The PDK used here is ASAP7 with modified .lib files: the timing, capacitance and power values were changed, while the .lef, .gds and wire RC files are unchanged. All results below are for the modified .lib, and differ from what the original PDK gives.

==> src/rtl/mc_wbuf_pkg.sv <==
// mc_wbuf_pkg
//   Shared definitions for the memory-controller write-data buffer.
//   - WBUF_ERR_* : bit positions inside the sticky err vector
//   - WBUF_ERR_W : width of the err vector
//   - ptr_t      : widest slot pointer (DEPTH up to 64); narrower pointers
//                  are zero-extended into it
//   - wbuf_par_ok: even-parity check over {cmd, parity, pointer}
package mc_wbuf_pkg;

  localparam int WBUF_ERR_W         = 5;
  localparam int WBUF_ERR_WR_PERR   = 0;
  localparam int WBUF_ERR_RD_PERR   = 1;
  localparam int WBUF_ERR_MMIO_PERR = 2;
  localparam int WBUF_ERR_RD_EMPTY  = 3;
  localparam int WBUF_ERR_WR_OVW    = 4;

  localparam int WBUF_PTR_MAX_W = 6;
  typedef logic [WBUF_PTR_MAX_W-1:0] ptr_t;

  // Zero-extension of the pointer adds no ones, so the parity result does
  // not depend on the actual pointer width.
  function automatic logic wbuf_par_ok(input logic cmd, input logic par, input ptr_t ptr);
    return ~(^{cmd, par, ptr});
  endfunction

endpackage

==> src/rtl/mc_wbuf_dly.sv <==
// mc_wbuf_dly
//   Valid + data shift pipeline of RD_LAT register stages. Only the valid
//   bits are reset (asynchronously), so a reset discards everything in
//   flight; data stages are plain registers. out_data is forced to 0 while
//   out_vld is low.
// Ports:
//   clk, rstn          clock, asynchronous active-low reset
//   in_vld, in_data    entry captured at every rising edge
//   out_vld, out_data  entry emerging RD_LAT edges later
module mc_wbuf_dly #(
  parameter int DATA_W = 64,
  parameter int RD_LAT = 3
) (
  input  logic              clk,
  input  logic              rstn,
  input  logic              in_vld,
  input  logic [DATA_W-1:0] in_data,
  output logic              out_vld,
  output logic [DATA_W-1:0] out_data
);

  genvar gi;
  generate
    for (gi = 0; gi < RD_LAT; gi++) begin : stg
      logic              vld_reg;
      logic [DATA_W-1:0] data_reg;
      logic              vld_next;
      logic [DATA_W-1:0] data_next;

      if (gi == 0) begin : g_head
        assign vld_next  = in_vld;
        assign data_next = in_data;
      end else begin : g_body
        assign vld_next  = stg[gi-1].vld_reg;
        assign data_next = stg[gi-1].data_reg;
      end

      always_ff @(posedge clk or negedge rstn) begin
        if (!rstn) vld_reg <= 1'b0;
        else       vld_reg <= vld_next;
      end

      always_ff @(posedge clk) begin
        data_reg <= data_next;
      end
    end
  endgenerate

  assign out_vld  = stg[RD_LAT-1].vld_reg;
  assign out_data = stg[RD_LAT-1].vld_reg ? stg[RD_LAT-1].data_reg : '0;

endmodule

==> src/rtl/mc_wdata_buf.sv <==
// mc_wdata_buf
//   Write-data buffer between the transaction-layer receiver (writer) and
//   the scheduler (reader), plus a non-releasing MMIO debug read port.
//   DEPTH pointer-addressed slots of DATA_W bits with per-slot occupancy.
//   Scheduler reads release the slot and return data RD_LAT edges later;
//   MMIO reads return data one edge later.
//   Build option: define MC_WBUF_PARITY_EN to check command parity; when
//   undefined the parity inputs are ignored and err[2:0] stay 0.
// Ports:
//   clk, rstn                         clock, asynchronous active-low reset
//   wr, wr_p, wr_ptr, wr_data         write command
//   rd, rd_p, rd_ptr                  scheduler read-and-release command
//   rd_vld, rd_data                   scheduler read result pulse
//   mmio_rd, mmio_rd_p, mmio_ptr      MMIO read command
//   mmio_vld, mmio_data               MMIO read result pulse
//   slot_vld, free_cnt                occupancy map and free slot count
//   err_clr, err                      sticky error bits and their clear
module mc_wdata_buf
  import mc_wbuf_pkg::*;
#(
  parameter int DATA_W = 64,
  parameter int DEPTH  = 8,
  parameter int RD_LAT = 3,
  parameter int PTR_W  = $clog2(DEPTH)
) (
  input  logic                  clk,
  input  logic                  rstn,
  input  logic                  wr,
  input  logic                  wr_p,
  input  logic [PTR_W-1:0]      wr_ptr,
  input  logic [DATA_W-1:0]     wr_data,
  input  logic                  rd,
  input  logic                  rd_p,
  input  logic [PTR_W-1:0]      rd_ptr,
  output logic [DATA_W-1:0]     rd_data,
  output logic                  rd_vld,
  input  logic                  mmio_rd,
  input  logic                  mmio_rd_p,
  input  logic [PTR_W-1:0]      mmio_ptr,
  output logic [DATA_W-1:0]     mmio_data,
  output logic                  mmio_vld,
  output logic [DEPTH-1:0]      slot_vld,
  output logic [PTR_W:0]        free_cnt,
  input  logic                  err_clr,
  output logic [WBUF_ERR_W-1:0] err
);

  logic [DATA_W-1:0]     mem [DEPTH];
  logic [DEPTH-1:0]      slot_vld_reg, slot_vld_next;
  logic [PTR_W:0]        free_cnt_reg, free_cnt_next;
  logic [WBUF_ERR_W-1:0] err_reg, err_next, err_set;
  logic                  mmio_vld_reg;
  logic [DATA_W-1:0]     mmio_data_reg;

  logic wr_acc, rd_acc, mmio_acc;
  logic wr_perr, rd_perr, mmio_perr;
  logic rd_hit, same_slot;

  // ---------------------------------------------------------------------
  // Command acceptance: a command with bad parity is dropped entirely.
  // ---------------------------------------------------------------------
`ifdef MC_WBUF_PARITY_EN
  assign wr_perr   = wr      & ~wbuf_par_ok(wr,      wr_p,      ptr_t'(wr_ptr));
  assign rd_perr   = rd      & ~wbuf_par_ok(rd,      rd_p,      ptr_t'(rd_ptr));
  assign mmio_perr = mmio_rd & ~wbuf_par_ok(mmio_rd, mmio_rd_p, ptr_t'(mmio_ptr));
`else
  logic unused_par;
  assign unused_par = ^{wr_p, rd_p, mmio_rd_p};
  assign wr_perr    = 1'b0;
  assign rd_perr    = 1'b0;
  assign mmio_perr  = 1'b0;
`endif

  assign wr_acc   = wr      & ~wr_perr;
  assign rd_acc   = rd      & ~rd_perr;
  assign mmio_acc = mmio_rd & ~mmio_perr;

  assign rd_hit    = slot_vld_reg[rd_ptr];
  assign same_slot = rd_acc & (rd_ptr == wr_ptr);

  // ---------------------------------------------------------------------
  // Occupancy: the read releases first, then the write claims, so a
  // same-edge write to the slot being read leaves it valid.
  // ---------------------------------------------------------------------
  genvar gi;
  generate
    for (gi = 0; gi < DEPTH; gi++) begin : g_slot
      assign slot_vld_next[gi] = (wr_acc & (wr_ptr == PTR_W'(gi))) |
                                 (slot_vld_reg[gi] & ~(rd_acc & (rd_ptr == PTR_W'(gi))));
    end
  endgenerate

  always_comb begin
    logic [PTR_W:0] used;
    used = '0;
    for (int i = 0; i < DEPTH; i++) begin
      used = used + {{PTR_W{1'b0}}, slot_vld_next[i]};
    end
    free_cnt_next = (PTR_W+1)'(DEPTH) - used;
  end

  // ---------------------------------------------------------------------
  // Sticky errors: a set on the same edge as err_clr survives the clear.
  // An overwrite is only flagged if the slot is still occupied after any
  // same-edge release.
  // ---------------------------------------------------------------------
  always_comb begin
    err_set                     = '0;
    err_set[WBUF_ERR_WR_PERR]   = wr_perr;
    err_set[WBUF_ERR_RD_PERR]   = rd_perr;
    err_set[WBUF_ERR_MMIO_PERR] = mmio_perr;
    err_set[WBUF_ERR_RD_EMPTY]  = rd_acc & ~rd_hit;
    err_set[WBUF_ERR_WR_OVW]    = wr_acc & slot_vld_reg[wr_ptr] & ~same_slot;
    err_next = (err_clr ? '0 : err_reg) | err_set;
  end

  always_ff @(posedge clk or negedge rstn) begin
    if (!rstn) begin
      slot_vld_reg <= '0;
      free_cnt_reg <= (PTR_W+1)'(DEPTH);
      err_reg      <= '0;
      mmio_vld_reg <= 1'b0;
    end else begin
      slot_vld_reg <= slot_vld_next;
      free_cnt_reg <= free_cnt_next;
      err_reg      <= err_next;
      mmio_vld_reg <= mmio_acc;
    end
  end

  // ---------------------------------------------------------------------
  // Slot storage and the MMIO registered read (not reset).
  // ---------------------------------------------------------------------
  always_ff @(posedge clk) begin
    if (wr_acc) mem[wr_ptr] <= wr_data;
  end

  always_ff @(posedge clk) begin
    mmio_data_reg <= mem[mmio_ptr];
  end

  // ---------------------------------------------------------------------
  // Scheduler read path: the first pipeline stage is the registered read.
  // Empty slots enter the pipe as zero data so the pulse still appears.
  // ---------------------------------------------------------------------
  mc_wbuf_dly #(
    .DATA_W (DATA_W),
    .RD_LAT (RD_LAT)
  ) u_dly (
    .clk      (clk),
    .rstn     (rstn),
    .in_vld   (rd_acc),
    .in_data  (rd_hit ? mem[rd_ptr] : '0),
    .out_vld  (rd_vld),
    .out_data (rd_data)
  );

  assign slot_vld  = slot_vld_reg;
  assign free_cnt  = free_cnt_reg;
  assign err       = err_reg;
  assign mmio_vld  = mmio_vld_reg;
  assign mmio_data = mmio_vld_reg ? mmio_data_reg : '0;

endmodule

==> config.mk <==
export PLATFORM = asap7
export DESIGN_NAME = mc_wdata_buf
export DESIGN_NICKNAME = d
export VERILOG_FILES = /design/src/rtl/mc_wbuf_pkg.sv /design/src/rtl/mc_wbuf_dly.sv /design/src/rtl/mc_wdata_buf.sv
export SDC_FILE = /design/constraint.sdc
export NUM_CORES = 1
export LEC_CHECK = 0
export ABC_AREA = 1
export BUFFER_PORTS_ARGS = -buffer_cell BUFx2_ASAP7_75t_R
export CORE_MARGIN = 3
export CORE_UTILIZATION = 35
export CORNER = TC
export CTS_CLUSTER_SIZE = 20
export DETAILED_ROUTE_END_ITERATION = 10
export HOLD_SLACK_MARGIN = 10.0
export PLACE_DENSITY = 0.6
export SLEW_MARGIN = 40
export SYNTH_ARGS = -nofsm -noshare
export SYNTH_HDL_FRONTEND = slang
export SYNTH_SLANG_ARGS = --single-unit
export TC_NLDM_LIB_FILES = /design/modified/asap7sc7p5t_AO_RVT_TT_nldm_211120.lib /design/modified/asap7sc7p5t_INVBUF_RVT_TT_nldm_220122.lib /design/modified/asap7sc7p5t_OA_RVT_TT_nldm_211120.lib /design/modified/asap7sc7p5t_SIMPLE_RVT_TT_nldm_211120.lib /design/modified/asap7sc7p5t_SEQ_RVT_TT_nldm_220123.lib
==> constraint.sdc <==
# times in ps, capacitances in fF
create_clock -name clk -period 1300 [get_ports clk]
set_clock_uncertainty 10 [all_clocks]
set_input_delay 65 -clock clk [delete_from_list [all_inputs] [get_ports clk]]
set_output_delay 65 -clock clk [all_outputs]
set_load 10 [all_outputs]
==> asap7_excerpts/config.mk <==
# Some lines of asap7/config.mk
# The design's config.mk overrides what is set with ?=.
export DONT_USE_CELLS          = *x1p*_ASAP7* *xp*_ASAP7*
export DONT_USE_CELLS          += SDF* ICG*
export MIN_ROUTING_LAYER       ?= M2
export MIN_CLK_ROUTING_LAYER   ?= M4
export MAX_ROUTING_LAYER       ?= M7
==> asap7_excerpts/tech.lef <==
# Some lines of asap7/lef/asap7_tech_1x_201209.lef
LAYER M2
  TYPE ROUTING ;
  DIRECTION HORIZONTAL ;
  WIDTH 0.018 ;
  PITCH 0.045 0.036 ;
END M2
LAYER M3
  TYPE ROUTING ;
  DIRECTION VERTICAL ;
  PITCH 0.036 ;
  WIDTH 0.018 ;
END M3
LAYER M4
  TYPE ROUTING ;
  DIRECTION HORIZONTAL ;
  PITCH 0.048 ;
  WIDTH 0.024 ;
END M4
LAYER M5
  TYPE ROUTING ;
  DIRECTION VERTICAL ;
  PITCH 0.048 ;
  WIDTH 0.024 ;
END M5
LAYER M6
  TYPE ROUTING ;
  DIRECTION HORIZONTAL ;
  PITCH 0.064 ;
  WIDTH 0.032 ;
END M6
LAYER M7
  TYPE ROUTING ;
  DIRECTION VERTICAL ;
  PITCH 0.064 ;
  WIDTH 0.032 ;
  TYPE ROUTING ;
  DIRECTION VERTICAL ;
END M7
# Some lines of asap7/lef/asap7sc7p5t_28_R_1x_220121a.lef
SITE asap7sc7p5t
  CLASS CORE ;
  SIZE 0.054 BY 0.270 ;
END asap7sc7p5t
==> asap7_excerpts/setRC.tcl <==
# Some lines of asap7/setRC.tcl
# Resistance in kohm and capacitance in fF, per um of wire. Final timing uses extracted values instead.
set_layer_rc -layer M2 -resistance 4.62311E-02 -capacitance 1.84542E-01
set_layer_rc -layer M3 -resistance 3.63251E-02 -capacitance 1.53955E-01
set_layer_rc -layer M4 -resistance 2.03083E-02 -capacitance 1.89434E-01
set_layer_rc -layer M5 -resistance 1.93005E-02 -capacitance 1.71593E-01
set_layer_rc -layer M6 -resistance 1.18619E-02 -capacitance 1.76146E-01
set_layer_rc -layer M7 -resistance 1.25311E-02 -capacitance 1.47030E-01
set_wire_rc -signal -resistance 3.23151E-02 -capacitance 1.73323E-01
set_wire_rc -clock -resistance 5.13971E-02 -capacitance 1.44549E-01
==> asap7_excerpts/modified/cells.lib <==
/* modified .lib (not the original values) */
/* Excerpt of the modified library that the flow read. Cells: for some kinds of gate, the type with
   the most instances after synthesis of run 1. It also covers part of the worst setup path after
   layout of run 1. Some of that path's arcs have their delay table, with only the index points near
   the path's slews and loads. Of an arc's conditions, only those that set its delay on the path are
   kept. Further tables are examples, with their first few index points only. All files have the
   units and conditions of the first. Everything else is left out. */
/* /design/modified/asap7sc7p5t_AO_RVT_TT_nldm_211120.lib (modified) */
library (asap7sc7p5t_AO_RVT_TT_nldm_211120) {
  delay_model : table_lookup;
  capacitive_load_unit (1,ff);
  leakage_power_unit : "1pW";
  time_unit : "1ps";
  voltage_unit : "1V";
  nom_voltage : 0.7;
  lu_table_template (delay_template_7x7_x1) {
    variable_1 : input_net_transition;
    variable_2 : total_output_net_capacitance;
  }
  cell (AO21x1_ASAP7_75t_R) {
    area : 0.08748;
    leakage_power () {
      value : 47.3199;
    }
    pin (Y) {
      direction : output;
      function : "(A1 * A2) + (B)";
      timing () {
        related_pin : "A1";
        timing_sense : positive_unate;
        timing_type : combinational;
        cell_fall (delay_template_7x7_x1) {
          index_1 ("40, 80, 160");
          index_2 ("0.72, 1.44, 2.88");
          values ( \
            "46.6746, 51.5622, 59.8981", \
            "58.3836, 63.4783, 71.9523", \
            "74.8032, 80.2258, 89.0058" \
          );
        }
      }
    }
    pin (A1) {
      direction : input;
      capacitance : 0.45594;
      rise_capacitance : 0.45594;
      fall_capacitance : 0.448933;
    }
    pin (A2) {
      direction : input;
      capacitance : 0.467416;
      rise_capacitance : 0.467416;
      fall_capacitance : 0.46708;
    }
    pin (B) {
      direction : input;
      capacitance : 0.468004;
      rise_capacitance : 0.462898;
      fall_capacitance : 0.468004;
    }
  }
}
/* /design/modified/asap7sc7p5t_INVBUF_RVT_TT_nldm_220122.lib (modified) */
library (asap7sc7p5t_INVBUF_RVT_TT_nldm_211120) {
  lu_table_template (delay_template_7x7_x1) {
    variable_1 : input_net_transition;
    variable_2 : total_output_net_capacitance;
  }
  cell (BUFx2_ASAP7_75t_R) {
    area : 0.0729;
    leakage_power () {
      value : 94.1339;
    }
    pin (Y) {
      direction : output;
      function : "A";
    }
    pin (A) {
      direction : input;
      capacitance : 0.480851;
      rise_capacitance : 0.480851;
      fall_capacitance : 0.480807;
    }
  }
  cell (BUFx8_ASAP7_75t_R) {
    area : 0.17496;
    pin (Y) {
      direction : output;
      function : "A";
      timing () {
        related_pin : "A";
        timing_sense : positive_unate;
        timing_type : combinational;
        cell_fall (delay_template_7x7_x1) {
          index_1 ("5, 10");
          index_2 ("23.04, 46.08, 92.16");
          values ( \
            "41.3614, 53.7677, 77.0765", \
            "43.4417, 55.8535, 79.1665" \
          );
        }
      }
    }
    pin (A) {
      direction : input;
      capacitance : 0.766841;
      rise_capacitance : 0.766841;
      fall_capacitance : 0.765876;
    }
  }
  cell (INVx11_ASAP7_75t_R) {
    area : 0.18954;
    pin (Y) {
      direction : output;
      function : "!A";
      timing () {
        related_pin : "A";
        timing_sense : negative_unate;
        timing_type : combinational;
        cell_rise (delay_template_7x7_x1) {
          index_1 ("80, 160");
          index_2 ("46.08, 92.16, 184.32");
          values ( \
            "80.9441, 115.439, 175.179", \
            "109.843, 157.496, 226.775" \
          );
        }
      }
    }
    pin (A) {
      direction : input;
      capacitance : 4.36965;
      rise_capacitance : 4.36965;
      fall_capacitance : 4.3647;
    }
  }
  cell (INVx1_ASAP7_75t_R) {
    area : 0.04374;
    leakage_power () {
      value : 38.3691;
    }
    pin (Y) {
      direction : output;
      function : "!A";
    }
    pin (A) {
      direction : input;
      capacitance : 0.42775;
      rise_capacitance : 0.42775;
      fall_capacitance : 0.427556;
    }
  }
}
/* /design/modified/asap7sc7p5t_OA_RVT_TT_nldm_211120.lib (modified) */
library (asap7sc7p5t_OA_RVT_TT_nldm_211120) {
  lu_table_template (delay_template_7x7_x1) {
    variable_1 : input_net_transition;
    variable_2 : total_output_net_capacitance;
  }
  cell (OA21x2_ASAP7_75t_R) {
    area : 0.10206;
    leakage_power () {
      value : 69.3506;
    }
    pin (Y) {
      direction : output;
      function : "(A1 * B) + (A2 * B)";
      timing () {
        related_pin : "A1";
        timing_sense : positive_unate;
        timing_type : combinational;
        cell_rise (delay_template_7x7_x1) {
          index_1 ("5, 10, 20");
          index_2 ("1.44, 2.88, 5.76");
          values ( \
            "21.8763, 25.7012, 32.3399", \
            "23.4537, 27.276, 33.9065", \
            "26.8869, 30.6512, 37.2934" \
          );
        }
      }
    }
    pin (A1) {
      direction : input;
      capacitance : 0.465935;
      rise_capacitance : 0.459602;
      fall_capacitance : 0.465935;
    }
    pin (A2) {
      direction : input;
      capacitance : 0.491308;
      rise_capacitance : 0.490496;
      fall_capacitance : 0.491308;
    }
    pin (B) {
      direction : input;
      capacitance : 0.481029;
      rise_capacitance : 0.481029;
      fall_capacitance : 0.474693;
    }
  }
}
/* /design/modified/asap7sc7p5t_SIMPLE_RVT_TT_nldm_211120.lib (modified) */
library (asap7sc7p5t_SIMPLE_RVT_TT_nldm_211120) {
  lu_table_template (delay_template_7x7_x1) {
    variable_1 : input_net_transition;
    variable_2 : total_output_net_capacitance;
  }
  power_lut_template (power_template_7x7_x1) {
    variable_1 : input_transition_time;
    variable_2 : total_output_net_capacitance;
  }
  cell (AND2x2_ASAP7_75t_R) {
    area : 0.08748;
    leakage_power () {
      value : 98.8588;
    }
    pin (Y) {
      direction : output;
      function : "(A * B)";
    }
    pin (A) {
      direction : input;
      capacitance : 0.41566;
      rise_capacitance : 0.41566;
      fall_capacitance : 0.404289;
    }
    pin (B) {
      direction : input;
      capacitance : 0.452637;
      rise_capacitance : 0.452381;
      fall_capacitance : 0.452637;
    }
  }
  cell (AND2x4_ASAP7_75t_R) {
    area : 0.1458;
    pin (Y) {
      direction : output;
      function : "(A * B)";
      timing () {
        related_pin : "B";
        timing_sense : positive_unate;
        timing_type : combinational;
        cell_fall (delay_template_7x7_x1) {
          index_1 ("10, 20");
          index_2 ("2.88, 5.76");
          values ( \
            "24.5423, 28.3128", \
            "29.0099, 32.7722" \
          );
        }
      }
    }
    pin (A) {
      direction : input;
      capacitance : 0.879625;
      rise_capacitance : 0.879625;
      fall_capacitance : 0.86012;
    }
    pin (B) {
      direction : input;
      capacitance : 0.848319;
      rise_capacitance : 0.847487;
      fall_capacitance : 0.848319;
    }
  }
  cell (FAx1_ASAP7_75t_R) {
    area : 0.20412;
    leakage_power () {
      value : 80.6318;
    }
    pin (CON) {
      direction : output;
      function : "(!A * !B) + (!A * !CI) + (!B * !CI)";
    }
    pin (SN) {
      direction : output;
      function : "(A * B * !CI) + (A * !B * CI) + (!A * B * CI) + (!A * !B * !CI)";
      timing () {
        related_pin : "A";
        timing_sense : positive_unate;
        timing_type : combinational;
        when : "(B * !CI)";
        cell_fall (delay_template_7x7_x1) {
          index_1 ("10, 20");
          index_2 ("1.44, 2.88");
          values ( \
            "83.698, 126.392", \
            "88.2311, 130.992" \
          );
        }
      }
    }
    pin (A) {
      direction : input;
      capacitance : 1.60772;
      rise_capacitance : 1.6045;
      fall_capacitance : 1.60772;
    }
    pin (B) {
      direction : input;
      capacitance : 1.7571;
      rise_capacitance : 1.75636;
      fall_capacitance : 1.7571;
    }
    pin (CI) {
      direction : input;
      capacitance : 1.31512;
      rise_capacitance : 1.31322;
      fall_capacitance : 1.31512;
    }
  }
  cell (NAND2x1_ASAP7_75t_R) {
    area : 0.08748;
    leakage_power () {
      value : 69.339;
    }
    pin (Y) {
      direction : output;
      function : "(!A) + (!B)";
      timing () {
        related_pin : "A";
        timing_sense : negative_unate;
        timing_type : combinational;
        cell_rise (delay_template_7x7_x1) {
          index_1 ("5, 10, 20");
          index_2 ("0.72, 1.44, 2.88");
          values ( \
            "15.9807, 20.5456, 29.4491", \
            "18.6225, 23.3372, 32.2109", \
            "24.2561, 28.8819, 37.8657" \
          );
        }
      }
      internal_power () {
        related_pin : "B";
        rise_power (power_template_7x7_x1) {
          index_1 ("5, 10");
          index_2 ("0.72, 1.44, 2.88");
          values ( \
            "0.143482, 0.14919, 0.153813", \
            "0.137838, 0.142309, 0.147482" \
          );
        }
      }
    }
    pin (A) {
      direction : input;
      capacitance : 0.732735;
      rise_capacitance : 0.732735;
      fall_capacitance : 0.705939;
    }
    pin (B) {
      direction : input;
      capacitance : 0.732845;
      rise_capacitance : 0.731744;
      fall_capacitance : 0.732845;
    }
  }
  cell (NOR2x1_ASAP7_75t_R) {
    area : 0.08748;
    leakage_power () {
      value : 31.1839;
    }
    pin (Y) {
      direction : output;
      function : "(!A * !B)";
      timing () {
        related_pin : "B";
        timing_sense : negative_unate;
        timing_type : combinational;
        cell_rise (delay_template_7x7_x1) {
          index_1 ("80, 160");
          index_2 ("1.44, 2.88, 5.76");
          values ( \
            "39.537, 54.4512, 77.8032", \
            "50.8223, 71.1186, 102.129" \
          );
        }
      }
      internal_power () {
        related_pin : "B";
        rise_power (power_template_7x7_x1) {
          index_1 ("5, 10");
          index_2 ("0.72, 1.44, 2.88");
          values ( \
            "0.157376, 0.16046, 0.162676", \
            "0.152386, 0.157132, 0.158449" \
          );
        }
      }
    }
    pin (A) {
      direction : input;
      capacitance : 0.75102;
      rise_capacitance : 0.722807;
      fall_capacitance : 0.75102;
    }
    pin (B) {
      direction : input;
      capacitance : 0.762885;
      rise_capacitance : 0.762885;
      fall_capacitance : 0.761033;
    }
  }
  cell (OR3x1_ASAP7_75t_R) {
    area : 0.08748;
    leakage_power () {
      value : 42.4782;
    }
    pin (Y) {
      direction : output;
      function : "(A) + (B) + (C)";
      timing () {
        related_pin : "A";
        timing_sense : positive_unate;
        timing_type : combinational;
        cell_rise (delay_template_7x7_x1) {
          index_1 ("5, 10, 20");
          index_2 ("0.72, 1.44");
          values ( \
            "16.3648, 20.1289", \
            "18.4259, 22.1829", \
            "21.9621, 25.7283" \
          );
        }
      }
    }
    pin (A) {
      direction : input;
      capacitance : 0.425886;
      rise_capacitance : 0.425886;
      fall_capacitance : 0.424377;
    }
    pin (B) {
      direction : input;
      capacitance : 0.398205;
      rise_capacitance : 0.390055;
      fall_capacitance : 0.398205;
    }
    pin (C) {
      direction : input;
      capacitance : 0.398411;
      rise_capacitance : 0.389501;
      fall_capacitance : 0.398411;
    }
  }
  cell (TIEHIx1_ASAP7_75t_R) {
    area : 0.04374;
    leakage_power () {
      value : 0.482258;
    }
    pin (H) {
      direction : output;
      function : "1";
    }
  }
  cell (XOR2x2_ASAP7_75t_R) {
    area : 0.16038;
    leakage_power () {
      value : 162.721;
    }
    pin (Y) {
      direction : output;
      function : "(A * !B) + (!A * B)";
      timing () {
        related_pin : "A";
        timing_sense : negative_unate;
        timing_type : combinational;
        when : "B";
        cell_rise (delay_template_7x7_x1) {
          index_1 ("40, 80");
          index_2 ("1.44, 2.88, 5.76");
          values ( \
            "62.0862, 67.675, 77.2522", \
            "73.0837, 78.6432, 88.2032" \
          );
        }
      }
    }
    pin (A) {
      direction : input;
      capacitance : 0.95767;
      rise_capacitance : 0.872713;
      fall_capacitance : 0.95767;
    }
    pin (B) {
      direction : input;
      capacitance : 1.01091;
      rise_capacitance : 1.01091;
      fall_capacitance : 1.00291;
    }
  }
}
/* /design/modified/asap7sc7p5t_SEQ_RVT_TT_nldm_220123.lib (modified) */
library (asap7sc7p5t_SEQ_RVT_TT_nldm_220123) {
  lu_table_template (delay_template_7x7) {
    variable_1 : input_net_transition;
    variable_2 : total_output_net_capacitance;
  }
  power_lut_template (passive_power_template_7x1) {
    variable_1 : input_transition_time;
  }
  cell (DFFHQNx1_ASAP7_75t_R) {
    area : 0.2916;
    leakage_power () {
      value : 101.084;
    }
    pin (QN) {
      direction : output;
      function : "IQN";
      timing () {
        related_pin : "CLK";
        timing_sense : non_unate;
        timing_type : rising_edge;
        cell_rise (delay_template_7x7) {
          index_1 ("5, 10");
          index_2 ("0.72, 1.44, 2.88");
          values ( \
            "72.2038, 79.7081, 91.9301", \
            "74.8614, 82.3741, 94.5988" \
          );
        }
      }
    }
    pin (CLK) {
      direction : input;
      capacitance : 0.318073;
      rise_capacitance : 0.317893;
      fall_capacitance : 0.318073;
      internal_power () {
        when : "(!D * !QN)";
        fall_power (passive_power_template_7x1) {
          index_1 ("5, 10, 20");
          values ( \
            "0.436116, 0.433508, 0.429025" \
          );
        }
      }
    }
    pin (D) {
      direction : input;
      capacitance : 0.374411;
      rise_capacitance : 0.374411;
      fall_capacitance : 0.372323;
    }
    ff (IQN,IQNN) {
      clocked_on : "CLK";
      next_state : "!D";
    }
  }
}
Results with the modified .lib:
## The excerpt's cells in the synthesized netlist of run 1

Instances and area:

| library cell | count | total area (µm²) |
|---|---|---|
| NOR2x1 | 857 | 74.970 |
| DFFHQNx1 | 768 | 223.949 |
| NAND2x1 | 650 | 56.862 |
| OA21x2 | 513 | 52.357 |
| INVx1 | 479 | 20.951 |
| BUFx2 | 204 | 14.872 |
| AO21x1 | 136 | 11.897 |
| AND2x2 | 13 | 1.137 |
| OR3x1 | 9 | 0.787 |
| FAx1 | 4 | 0.816 |
| XOR2x2 | 3 | 0.481 |
| AND2x4 | 2 | 0.292 |
| TIEHIx1 | 1 | 0.044 |
| types not in the excerpt (17) | 947 | 118.288 |
| all cells | 4586 | 577.703 |

## Cell delays on the worst setup path of the routed design of run 1

Extracted parasitics: loads include the wires, and delays are computed at the effective capacitance, not at the whole load.

- Kind: input-to-reg
- Input arrival: 65.0 ps

Arc by arc:

| library cell | timing arc | edge in and out | wire delay to the input (ps) | input transition (ps) | load capacitance (fF) | arc delay (ps) |
|---|---|---|---|---|---|---|
| BUFx8 | A to Y | fall to fall | 0.1 | 0.2 | 41.51 | 38.0 |
| INVx11 | A to Y | fall to rise | 22.1 | 89.9 | 75.64 | 100.4 |
| NOR2x1 | B to Y | rise to fall | 18.1 | 166.7 | 1.27 | 50.2 |
| AO21x1 | A1 to Y | fall to fall | 0.1 | 56.7 | 0.91 | 52.9 |
| AND2x4 | B to Y | fall to fall | 0.1 | 19.1 | 2.31 | 27.8 |
| FAx1 | A to SN | fall to fall | 0.1 | 12.1 | 2.11 | 104.3 |
| NOR2x1 | B to Y | fall to rise | 0.2 | 105.1 | 1.79 | 47.1 |
| FAx1 | B to SN | rise to rise | 0.1 | 60.1 | 2.33 | 124.3 |
| NOR2x1 | B to Y | rise to fall | 0.3 | 124.1 | 1.58 | 47.9 |
| XOR2x2 | A to Y | fall to rise | 0.1 | 53.1 | 0.43 | 61.8 |

- Arrival time: 761.0 ps
- Required time: 1380.9 ps
- Path slack: 619.9 ps

Results with the modified .lib:
==> results.md, run 1 <==
* Via-to-Cell Ratio at just over 7
* CTS sink count at slightly below 800
* Fraction of power consumed by combinational cells at 31.3%
* Min-delay src: mmio_ptr[2]
* Number of instances in the synthesized netlist at roughly 4600
* Setup repair after global routing missed its margin: no
* Starting density of the core at 35.4%
* Crit-path cells: BUFx8 -> INVx11 -> NOR2x1 -> AO21x1 -> AND2x4 -> FAx1 -> NOR2x1 -> FAx1 -> NOR2x1 -> XOR2x2
* Latest clock arrival within the worst-skew pair at between 100 and 150 ps
* Maximum level of the CTS H-tree at 2
* Worst min-delay path class: input pin to flop
* Cell accounting for the most synthesized area: DFFHQNx1_ASAP7_75t_R
* Number of buffers inserted by port buffering at 222
* Multi-input gate area in the final layout at around 290 µm²
* Proportion of synthesized chip area in sequential cells at 39.9%
* Maximum number of pins on one net before global-route repair at 97
* M2 layer wirelength in the final routing at roughly 5.6 mm
* Post-detailed-route count of antenna-violating nets at 0
* Final HPWL from detailed placement at between 8 and 9 mm
* Crit. Startpoint: rd_ptr[0]
* Total CTS buffers at 47
* Worst vdd ir at 0.00102 V
* Total standard cell area after synthesis at just under 600 µm²
* Worst-case setup margin in the final layout at 620 ps
* Detail Route M4 WL at roughly 850 µm
* Routed length on M3 at between 6 and 7 mm
* Data arrival at the endpoint of the critical path at around 760 ps
* Number of iterations in the first detailed-routing pass at 4
* Antenna fix cells at 0
* Maximum clock rate at ~1.5 GHz
* Fraction of final layout cells sized beyond drive strength 1 at 28.7%
* Number of placement rows at approximately 150
* Net count of the finished layout at just over 5000
* Kind of start point of the critical path: input pin
* Proportion of power drawn by flip-flops and latches at about 47%
* Count of cell types in the netlist at 30
* Headroom to the max-slew limit at about 4.5%
* Proportion of netlist area held by the largest area contributor at roughly two fifths
* Die Outline Area at approximately 0.0022 mm²
* Placement Setup Slack at between 500 and 600 ps
* Via count of the first global-routing pass at 34200
* Leakage power total at between 200 and 300 nW
* Worst EP required at 1381 ps
* Launching point of the worst reg2reg path: slot_vld[1]
* Worst Tran Pin Value at approximately 310 ps
* Seq. cell area at between 200 and 250 µm²
* Final hold violation count at 0
* Share of the clock period used by the worst path at a little over half
* Avg Cell Area, Syn at about 0.13 µm²
* Placer's final routability congestion estimate at around 0.54
* Post-synthesis sequential element count at ~790
* Final setup violating endpoints at 0
* Setup TNS at 0 ps
* Switching power as a share of total power at roughly 34%
* Syn-to-layout area delta at 10.4%
* Bufs on Longest Clock Path at 3
* Post-layout total power at roughly 0.0017 W
* Drt wl/cell at roughly 2.5 µm
* Fill cell total of the finished layout at a little under 8000
* Critical path class: input pin to flop
* Die Span X at between 40 and 50 µm
* Max reg flops at roughly 510
* TritonCTS clock tree: done
* Cts repair resizes at 0
* Net load switching power at 0.000569 W
* Yosys synthesis warning count at 1
* Most used cell along the critical path: NOR2x1_ASAP7_75t_R
* Final max-slew violation count at 0
* Slowest cell on the critical path: FAx1_ASAP7_75t_R
* Global-route wire length before repair at around 20 mm
* Total via count in the routed design at between 30000 and 40000
* Core region area at between 0.0015 and 0.002 mm²
* Clock period minus worst slack at just under 700 ps
* Total grt overflow at 0
* Drt drc at 0
* Boundary Pins at about 230
* Crit path largest cell delay at 124 ps
* Clock root cell: BUFx8_ASAP7_75t_R
* Outcome: finished clean
* Pwr dens at 2630 mW/mm²
* Cell types occupying the most area after synthesis: DFFHQNx1_ASAP7_75t_R, NOR2x1_ASAP7_75t_R, NAND2x1_ASAP7_75t_R, OA21x2_ASAP7_75t_R, OAI21x1_ASAP7_75t_R
* Internal Dissipation at around 0.0011 W
* Wire length after detailed routing at 13.2 mm
* Starting DRC count in detailed routing at 543
* Maximum fanout along the worst path at 69
* Worst setup EP type: flop
* Global routing usage summed across all routing layers at under 10%
* Portion of total power attributed to the clock network at 21.6%
* Share of the core filled with cells at about two fifths
* Max-capacitance violation count at 0
* Y dimension of the die at 46.6 µm
* Register clock-pin slew on the reported worst setup and hold paths at ~16 ps
* Number of buffers inserted by post-CTS setup repair at 0
metal layers:
metal	track usage (%)	part of all wire, %
M5	1.21	2.5
M7	0	0
M6	0	0
M2	17.3	43
M3	14.7	48
M4	1.43	6.5
power groups by stage:
stage | clock [W] | sequential [W] | combinational, W
after floorplan | 0 | 0.000794 | 0.000446
after global placement | 0 | 0.000808 | 0.000500
after detailed placement | 0 | 0.000807 | 0.000505
after CTS | 0.000372 | 0.000791 | 0.000524
after global routing | 0.000393 | 0.000798 | 0.000557
final | 0.000362 | 0.000790 | 0.000524
timing repair:
item / in CTS / in global routing
endpoints found under the hold margin: 557 / 2
hold buffers: 290 / 1
endpoints found under the setup margin: 0 / 0
worst paths after layout:
path | to | slack, ps | cells after the start
hold reg to reg | u_dly.stg[2].data_reg[49] | 50 | 1
min in group asynchronous | free_cnt[3] | 42 | 8
hold / removal | mmio_data_reg[49] | 18 | 5
setup / recovery | free_cnt[2] | 620 | 10
setup reg to reg | free_cnt[2] | 685 | 7
max in group asynchronous | slot_vld[0] | 1160 | 9
placed cells by master, fill, tap and decap left out, types with 2 or more instances in the layout:
cell	instances
CKINVDCx16_ASAP7_75t_R	2
NOR2x2_ASAP7_75t_R	61
OAI22x1_ASAP7_75t_R	67
AND2x4_ASAP7_75t_R	2
AO21x1_ASAP7_75t_R	136
XNOR2x2_ASAP7_75t_R	2
DFFHQNx1_ASAP7_75t_R	768
BUFx16f_ASAP7_75t_R	79
INVx1_ASAP7_75t_R	487
BUFx4_ASAP7_75t_R	5
NOR2x1_ASAP7_75t_R	857
BUFx4f_ASAP7_75t_R	3
BUFx2_ASAP7_75t_R	508
AND2x2_ASAP7_75t_R	13
BUFx12_ASAP7_75t_R	3
INVx5_ASAP7_75t_R	2
DFFASRHQNx1_ASAP7_75t_R	18
NAND2x1_ASAP7_75t_R	650
BUFx12f_ASAP7_75t_R	16
AOI21x1_ASAP7_75t_R	128
OAI21x1_ASAP7_75t_R	396
BUFx3_ASAP7_75t_R	38
BUFx10_ASAP7_75t_R	3
INVx4_ASAP7_75t_R	4
OA211x2_ASAP7_75t_R	128
BUFx5_ASAP7_75t_R	5
TIEHIx1_ASAP7_75t_R	18
BUFx6f_ASAP7_75t_R	17
FAx1_ASAP7_75t_R	4
INVx3_ASAP7_75t_R	3
XOR2x2_ASAP7_75t_R	3
BUFx8_ASAP7_75t_R	8
OR3x1_ASAP7_75t_R	9
TIELOx1_ASAP7_75t_R	3
INVx2_ASAP7_75t_R	8
OA21x2_ASAP7_75t_R	513
metrics by stage:
stage / cells / cell area [µm²] / hold slack, ps
3_3_place_gp: 4916 / 582 / 53.7
6_report: 5342 / 638 / 18.1
5_1_grt: 5342 / 638 / 10.9
2_1_floorplan: 4605 / 579 / 13.9
4_1_cts: 5306 / 627 / 10.3
3_5_place_dp: 4941 / 589 / 54.3
cell type report:
type / count / area share, %
clock buffer: 57 / 2.47
tie: 21 / 0.144
timing repair buffer: 628 / 9.53
multi-input combinational: 2969 / 46.2
inverter: 490 / 3.49
clock inverter: 18 / 0.272
tap: 373 / 1.71
sequential: 786 / 36.2
cell families after synthesis:
family                   after synthesis  synth area share, %
AO/OA/AOI/OAI                       1368                 26.0
XOR/XNOR                               5                0.139
adder cells (fa/ha/maj)                4                0.141
buffers and inverters                829                 9.04
flip-flops                           786                 39.9
other                                  2               0.0151
AND/OR/NAND/NOR                     1592                 24.7
Yosys cell counts:
cell type	number
NOR2x1_ASAP7_75t_R	857
XNOR2x2_ASAP7_75t_R	2
BUFx4f_ASAP7_75t_R	19
BUFx4_ASAP7_75t_R	6
TIEHIx1_ASAP7_75t_R	1
INVx2_ASAP7_75t_R	8
AO21x1_ASAP7_75t_R	136
BUFx2_ASAP7_75t_R	204
AOI21x1_ASAP7_75t_R	128
NOR2x2_ASAP7_75t_R	61
FAx1_ASAP7_75t_R	4
INVx3_ASAP7_75t_R	2
AND2x2_ASAP7_75t_R	13
INVx1_ASAP7_75t_R	479
BUFx12f_ASAP7_75t_R	6
OA21x2_ASAP7_75t_R	513
OA211x2_ASAP7_75t_R	128
OAI22x1_ASAP7_75t_R	67
DFFASRHQNx1_ASAP7_75t_R	18
OAI21x1_ASAP7_75t_R	396
BUFx6f_ASAP7_75t_R	35
NAND2x1_ASAP7_75t_R	650
TIELOx1_ASAP7_75t_R	1
OR3x1_ASAP7_75t_R	9
INVx8_ASAP7_75t_R	1
XOR2x2_ASAP7_75t_R	3
BUFx5_ASAP7_75t_R	3
DFFHQNx1_ASAP7_75t_R	768
AND2x4_ASAP7_75t_R	2
BUFx3_ASAP7_75t_R	66
critical path, delay by kind of cell:
family | cells | cell delay, ps
adders and majority gates | 2 | 229
and+or+nand+nor | 4 | 173
buffers and inverters | 2 | 138
xor gates and xnor gates | 1 | 62
AOI/OAI and AO/OA | 1 | 53
Note: power is estimated with default switching activity, not from simulation.
==> inputs of run 2 (changes only) <==
--- a/config.mk
+++ b/config.mk
@@ -13,7 +13,7 @@
 export CTS_CLUSTER_SIZE = 20
 export DETAILED_ROUTE_END_ITERATION = 10
 export HOLD_SLACK_MARGIN = 10.0
-export PLACE_DENSITY = 0.6
+export PLACE_DENSITY = 0.62
 export SLEW_MARGIN = 40
 export SYNTH_ARGS = -nofsm -noshare
 export SYNTH_HDL_FRONTEND = slang
==> constraint.sdc (replaced) <==
# times in ps, capacitances in fF
create_clock -name clk -period 604 [get_ports clk]
set_clock_uncertainty 10 [all_clocks]
set_input_delay 30.2 -clock clk [delete_from_list [all_inputs] [get_ports clk]]
set_output_delay 30.2 -clock clk [all_outputs]
set_load 10 [all_outputs]
Results with the modified .lib:
==> run 2 against run 1 <==
Worst setup slack got worse by 600 ps; combinational power increased by 120%; critical path type unchanged; clock-buffer cell count decreased by 6; non-clock buffer count increased by 169; total power increased by 110%; critical path depth increased by 6; first-iteration DRC count increased by 13%; core utilization increased by 0.57 points.
==> results.md, run 2 (synthesized netlist as in run 1, its figures left out) <==
* Outcome: finished clean
* Data arrival at the endpoint of the critical path at about 670 ps
* Boundary Pins at about 230
* Global-route wire length before repair at ~20 mm
* Antenna fix cells at 0
* Placer's final routability congestion estimate at ~0.54
* Maximum clock rate at about 1.7 GHz
* Final max-slew violation count at 0
* Global routing usage summed across all routing layers at 7.19%
* Critical path class: input pin to flop
* Fraction of final layout cells sized beyond drive strength 1 at 31.0%
* Launching point of the worst reg2reg path: slot_vld[5]
* Die Outline Area at around 0.0022 mm²
* Drt drc at 0
* Maximum fanout along the worst path at 4
* End of the worst register-to-register path: free_cnt[2]
* Worst-case setup margin in the final layout at roughly 18 ps
* Core region area at roughly 0.0016 mm²
* Clock root cell: BUFx8_ASAP7_75t_R
* Hold Path End: err[4]
* Min-delay src: rd_ptr[0]
* Drt wl/cell at approximately 2.4 µm
* Total CTS buffers at 46
* Number of buffers inserted by port buffering at ~220
* Bufs on Longest Clock Path at 3
* Leakage power total at between 200 and 300 nW
* Max reg flops at roughly 510
* Via-to-Cell Ratio at between 7 and 8
* Latest clock arrival within the worst-skew pair at between 100 and 150 ps
* Pwr dens at 5540 mW/mm²
* Wire length after detailed routing at ~13 mm
* Flop-to-flop setup slack at between 40 and 50 ps
* Number of placement rows at about 150
* Via count of the first global-routing pass at 35400
* Fin Hold WS at between 20 and 30 ps
* GR Util M2 at approximately 18%
* Headroom to the max-slew limit at between 40% and 50%
* TritonCTS clock tree: done
* Cts repair resizes at 0
* Final HPWL from detailed placement at 8.24 mm
* Setup TNS at 0 ps
* Area after detailed placement at a little under 600 µm²
* Worst Tran Pin Value at between 150 and 200 ps
* Die Span X at 46.6 µm
* Most frequent cells in the layout: NOR2x1_ASAP7_75t_R, DFFHQNx1_ASAP7_75t_R, BUFx2_ASAP7_75t_R
* Global routing usage on M3 at 14.6%
* Worst min-delay path class: input pin to flop
* Most common library cell in the layout ignoring fill and taps: NOR2x1_ASAP7_75t_R
* Clock period minus worst slack at roughly 590 ps
* Number of iterations in the first detailed-routing pass at 4
* Total via count in the routed design at 38900
* Net count of the finished layout at around 5200
* Starting DRC count in detailed routing at 615
* Layer with the highest usage after global routing: M2
* CTS sink count at ~790
* Max-capacitance violation count at 0
* Share of the clock period used by the worst path at between 90% and 100%
* Post-route cell area at ~650 µm²
* Kind of start point of the critical path: input pin
* Starting density of the core at 35.4%
* Worst EP required at roughly 700 ps
* Hold-critical path depth at 8
* Syn-to-layout area delta at 12.0%
* Post-detailed-route count of antenna-violating nets at 0
* Worst setup EP type: flop
* Share of the core filled with cells at around two fifths
* Routing usage on M4 at 1.37%
* Maximum level of the CTS H-tree at 2
* Y dimension of the die at between 40 and 50 µm
* Final setup violating endpoints at 0
* Placement Setup Slack at 0.728 ps
* Final hold violation count at 0
* Total grt overflow at 0
* Worst vdd ir at between 0.002 and 0.0025 V
* Setup repair after global routing missed its margin: no
* Register clock-pin slew on the reported worst setup and hold paths at approximately 17 ps
* Maximum number of pins on one net before global-route repair at 95
* Path depth of the worst reg2reg path at 10
==> run 2: cell count changes in the layout (fill, tap and decap cells not counted), sizes merged <==
| cell | delta |
|---|---|
| BUF | +163 |
| CKINVDC | -1 |
| INV | -8 |
==> run 2: what timing repair did <==
item | in CTS | in global routing
endpoints found under the setup margin | 0 | 2
hold buffers | 454 | 0
hold endpoints to repair | 580 | 0
setup buffers | 0 | 1
==> run 2: area by class of cell <==
class	instances	area, µm²
Tap cell	373	10.9
Fill cell	7867	984
Sequential cell	786	231
Clock inverter	9	0.933
Inverter	490	22.3
Clock buffer	51	14.8
Timing Repair Buffer	797	71.9
Multi-Input combinational cell	2969	295
Tie cell	21	0.919
==> run 2: layer usage <==
layer | wire length [µm] | up-vias
M1 | - | 15500
M2 | 5780 | 21600
M3 | 6300 | 1500
M4 | 855 | 240
M5 | 340 | 0
M6 | 0 | 0
M7 | 0 | -
==> run 2: power by group <==
group | switching, W | total [W] | internal (W)
Clock | 0.000420 | 0.000741 | 0.000321
Sequential | 0.000200 | 0.00170 | 0.00150
Combinational | 0.000597 | 0.00114 | 0.000546
==> run 2: worst max-delay path by stage <==
| stage | endpoint | start |
|---|---|---|
| finish | free_cnt[2] | rd |
| detailed placement | free_cnt[2] | wr_ptr[0] |
| global placement | free_cnt[2] | wr_ptr[0] |
| CTS | free_cnt[2] | rd |
| floorplan | free_cnt[2] | wr_ptr[0] |
| global route | free_cnt[2] | rd |
==> run 2: through the flow <==
| stage | total power, W | std cells |
|---|---|---|
| final | 0.00358 | 5496 |
| after global routing | 0.00373 | 5496 |
| after detailed placement | 0.00283 | 4960 |
| after CTS | 0.00361 | 5474 |
| after global placement | 0.00282 | 4934 |
| after floorplan | 0.00267 | 4605 |
==> run 2: critical path, stage by stage <==
cell and delay [ps]:
BUFx2_ASAP7_75t_R 18, BUFx2_ASAP7_75t_R 22, BUFx2_ASAP7_75t_R 22, BUFx2_ASAP7_75t_R 21
BUFx2_ASAP7_75t_R 21, BUFx2_ASAP7_75t_R 22, BUFx2_ASAP7_75t_R 24, INVx1_ASAP7_75t_R 28
NOR2x1_ASAP7_75t_R 41, AO21x1_ASAP7_75t_R 48, AND2x2_ASAP7_75t_R 31, FAx1_ASAP7_75t_R 98
XOR2x2_ASAP7_75t_R 74, FAx1_ASAP7_75t_R 54, NOR2x1_ASAP7_75t_R 48, XOR2x2_ASAP7_75t_R 61
==> inputs of run 3 (changes only) <==
--- a/config.mk
+++ b/config.mk
@@ -10,6 +10,7 @@
 export CORE_MARGIN = 3
 export CORE_UTILIZATION = 35
 export CORNER = TC
+export CTS_BUF_LIST = BUFx8_ASAP7_75t_R BUFx16f_ASAP7_75t_R
 export CTS_CLUSTER_SIZE = 20
 export DETAILED_ROUTE_END_ITERATION = 10
 export HOLD_SLACK_MARGIN = 10.0
Results with the modified .lib:
==> run 3 against run 2 <==
First-iteration DRC count shrank 7.3%; critical endpoint unchanged; clock power is essentially flat; cell count is essentially flat; largest power group unchanged; wire length grew 0.14%.
==> results.md, run 3 (synthesized netlist as in run 1, its figures left out) <==
* Outcome: finished clean
* Maximum fanout along the worst path at 4
* Maximum number of pins on one net before global-route repair at 95
* Share of the clock period used by the worst path at between 90% and 100%
* Placement Setup Slack at around 0.73 ps
* Setup repair after global routing missed its margin: no
* Max-capacitance violation count at 0
* Data arrival at the endpoint of the critical path at around 660 ps
* Leakage power total at about 270 nW
* Starting DRC count in detailed routing at 570
* Most common library cell in the layout ignoring fill and taps: NOR2x1_ASAP7_75t_R
* Number of buffers inserted by port buffering at roughly 220
* Fraction of final layout cells sized beyond drive strength 1 at 31.0%
* Clock root cell: BUFx8_ASAP7_75t_R
* Hold-critical path depth at 7
* Number of iterations in the first detailed-routing pass at 4
* Syn-to-layout area delta at 12.0%
* Final max-slew violation count at 0
* Fin Hold WS at about 24 ps
* Worst min-delay path class: input pin to flop
* Max reg flops at between 500 and 600
* Die Span X at 46.6 µm
* Net count of the finished layout at 5196
* Starting density of the core at 35.4%
* Clock period minus worst slack at 582 ps
* Boundary Pins at 229
* Via-to-Cell Ratio at roughly 7
* Placer's final routability congestion estimate at approximately 0.54
* Final setup violating endpoints at 0
* Bufs on Longest Clock Path at 3
* Path depth of the worst reg2reg path at 10
* Latest clock arrival within the worst-skew pair at around 120 ps
* Maximum clock rate at approximately 1.7 GHz
* Headroom to the max-slew limit at roughly 44%
* Global-route wire length before repair at about 20 mm
* Via count of the first global-routing pass at around 35000
* Register clock-pin slew on the reported worst setup and hold paths at ~16 ps
* Antenna fix cells at 0
* Global routing usage summed across all routing layers at 7.20%
* Total grt overflow at 0
* Worst-case setup margin in the final layout at between 20 and 25 ps
* Final hold violation count at 0
* Total via count in the routed design at between 30000 and 40000
* Number of placement rows at around 150
* Total CTS buffers at 46
* CTS sink count at slightly below 800
* Kind of start point of the critical path: input pin
* Pwr dens at ~5500 mW/mm²
* Critical path class: input pin to flop
* Worst Tran Pin Value at 180 ps
* Final HPWL from detailed placement at around 8 mm
* Drt wl/cell at ~2.4 µm
* Wire length after detailed routing at ~13 mm
* Most frequent cells in the layout: NOR2x1_ASAP7_75t_R, DFFHQNx1_ASAP7_75t_R, BUFx2_ASAP7_75t_R
* Core region area at between 0.0015 and 0.002 mm²
* Worst setup EP type: flop
* Die Outline Area at 0.00217 mm²
* Maximum level of the CTS H-tree at 2
* Drt drc at 0
* TritonCTS clock tree: done
* Setup TNS at 0 ps
* Y dimension of the die at about 47 µm
* Worst EP required at approximately 700 ps
* Worst vdd ir at around 0.0023 V
* Post-detailed-route count of antenna-violating nets at 0
[run 3: changes by cell type in the layout (fill, tap and decap cells not counted)]
cell,change
BUFx4f_ASAP7_75t_R,-2
INVx2_ASAP7_75t_R,+2
BUFx2_ASAP7_75t_R,-1
BUFx5_ASAP7_75t_R,-1
BUFx6f_ASAP7_75t_R,-1
BUFx8_ASAP7_75t_R,+1
INVx3_ASAP7_75t_R,+1
[run 3: path summary, 6_finish.rpt]
| path | slack, ps | to | start |
|---|---|---|---|
| worst max-delay path | 22 | free_cnt[2] | rd |
| worst min-delay path | 24 | mmio_data_reg[62] | mmio_ptr[2] |
| worst max register to register | 45 | free_cnt[2] | slot_vld[5] |
| worst min register to register | 50 | u_dly.stg[2].data_reg[3] | u_dly.stg[1].data_reg[3] |
| max in group asynchronous | 470 | free_cnt[3] | rstn |
| min in group asynchronous | 39 | slot_vld[4] | rstn |
[run 3: layout make-up]
cell class | count | area, µm²
multi-input combinational | 2969 | 295
tie | 21 | 0.919
tap | 373 | 10.9
sequential | 786 | 231
inverter | 490 | 22.3
clock inverter | 12 | 1.12
fill | 7868 | 985
timing repair buffer | 796 | 71.8
clock buffer | 48 | 14.5
[run 3: what timing repair did]
action / in CTS / in global routing
endpoints found under the hold margin: 580 / 0
endpoints found under the setup margin: 0 / 2
hold buffers: 453 / 0
resized for setup: 0 / 0
setup buffers: 0 / 1
[run 3: layer usage]
layer	GRT usage, %	vias up	share of wire [%]	wire [µm]
M1	-	15500	-	-
M2	17.6	21600	44	5810
M3	14.5	1465	47	6290
M4	1.38	236	6.4	855
M5	1.22	0	2.6	343
M6	0	0	0	0
M7	0	-	0	0
[run 3: power by group]
part / internal [W] / switching [W]
combinational: 0.000546 / 0.000597
clock: 0.000317 / 0.000421
sequential: 0.00150 / 0.000200
[run 3: worst max-delay path: stages]
cell                delay [ps]
BUFx2_ASAP7_75t_R           18
BUFx2_ASAP7_75t_R           22
BUFx2_ASAP7_75t_R           22
BUFx2_ASAP7_75t_R           21
BUFx2_ASAP7_75t_R           21
BUFx2_ASAP7_75t_R           22
BUFx2_ASAP7_75t_R           25
INVx1_ASAP7_75t_R           29
NOR2x1_ASAP7_75t_R          40
AO21x1_ASAP7_75t_R          47
AND2x2_ASAP7_75t_R          31
FAx1_ASAP7_75t_R            98
XOR2x2_ASAP7_75t_R          74
FAx1_ASAP7_75t_R            54
NOR2x1_ASAP7_75t_R          47
XOR2x2_ASAP7_75t_R          61
[run 3: stage by stage]
| stage | instances | utilization, % | instance area (µm²) | total power (W) |
|---|---|---|---|---|
| detailed placement | 4960 | 36.3 | 592 | 0.00283 |
| floorplan | 4605 | - | 579 | 0.00267 |
| global route | 5495 | 39.7 | 647 | 0.00373 |
| CTS | 5473 | 39.2 | 640 | 0.00360 |
| global placement | 4934 | 35.8 | 585 | 0.00282 |
| finish | 5495 | 39.7 | 647 | 0.00358 |
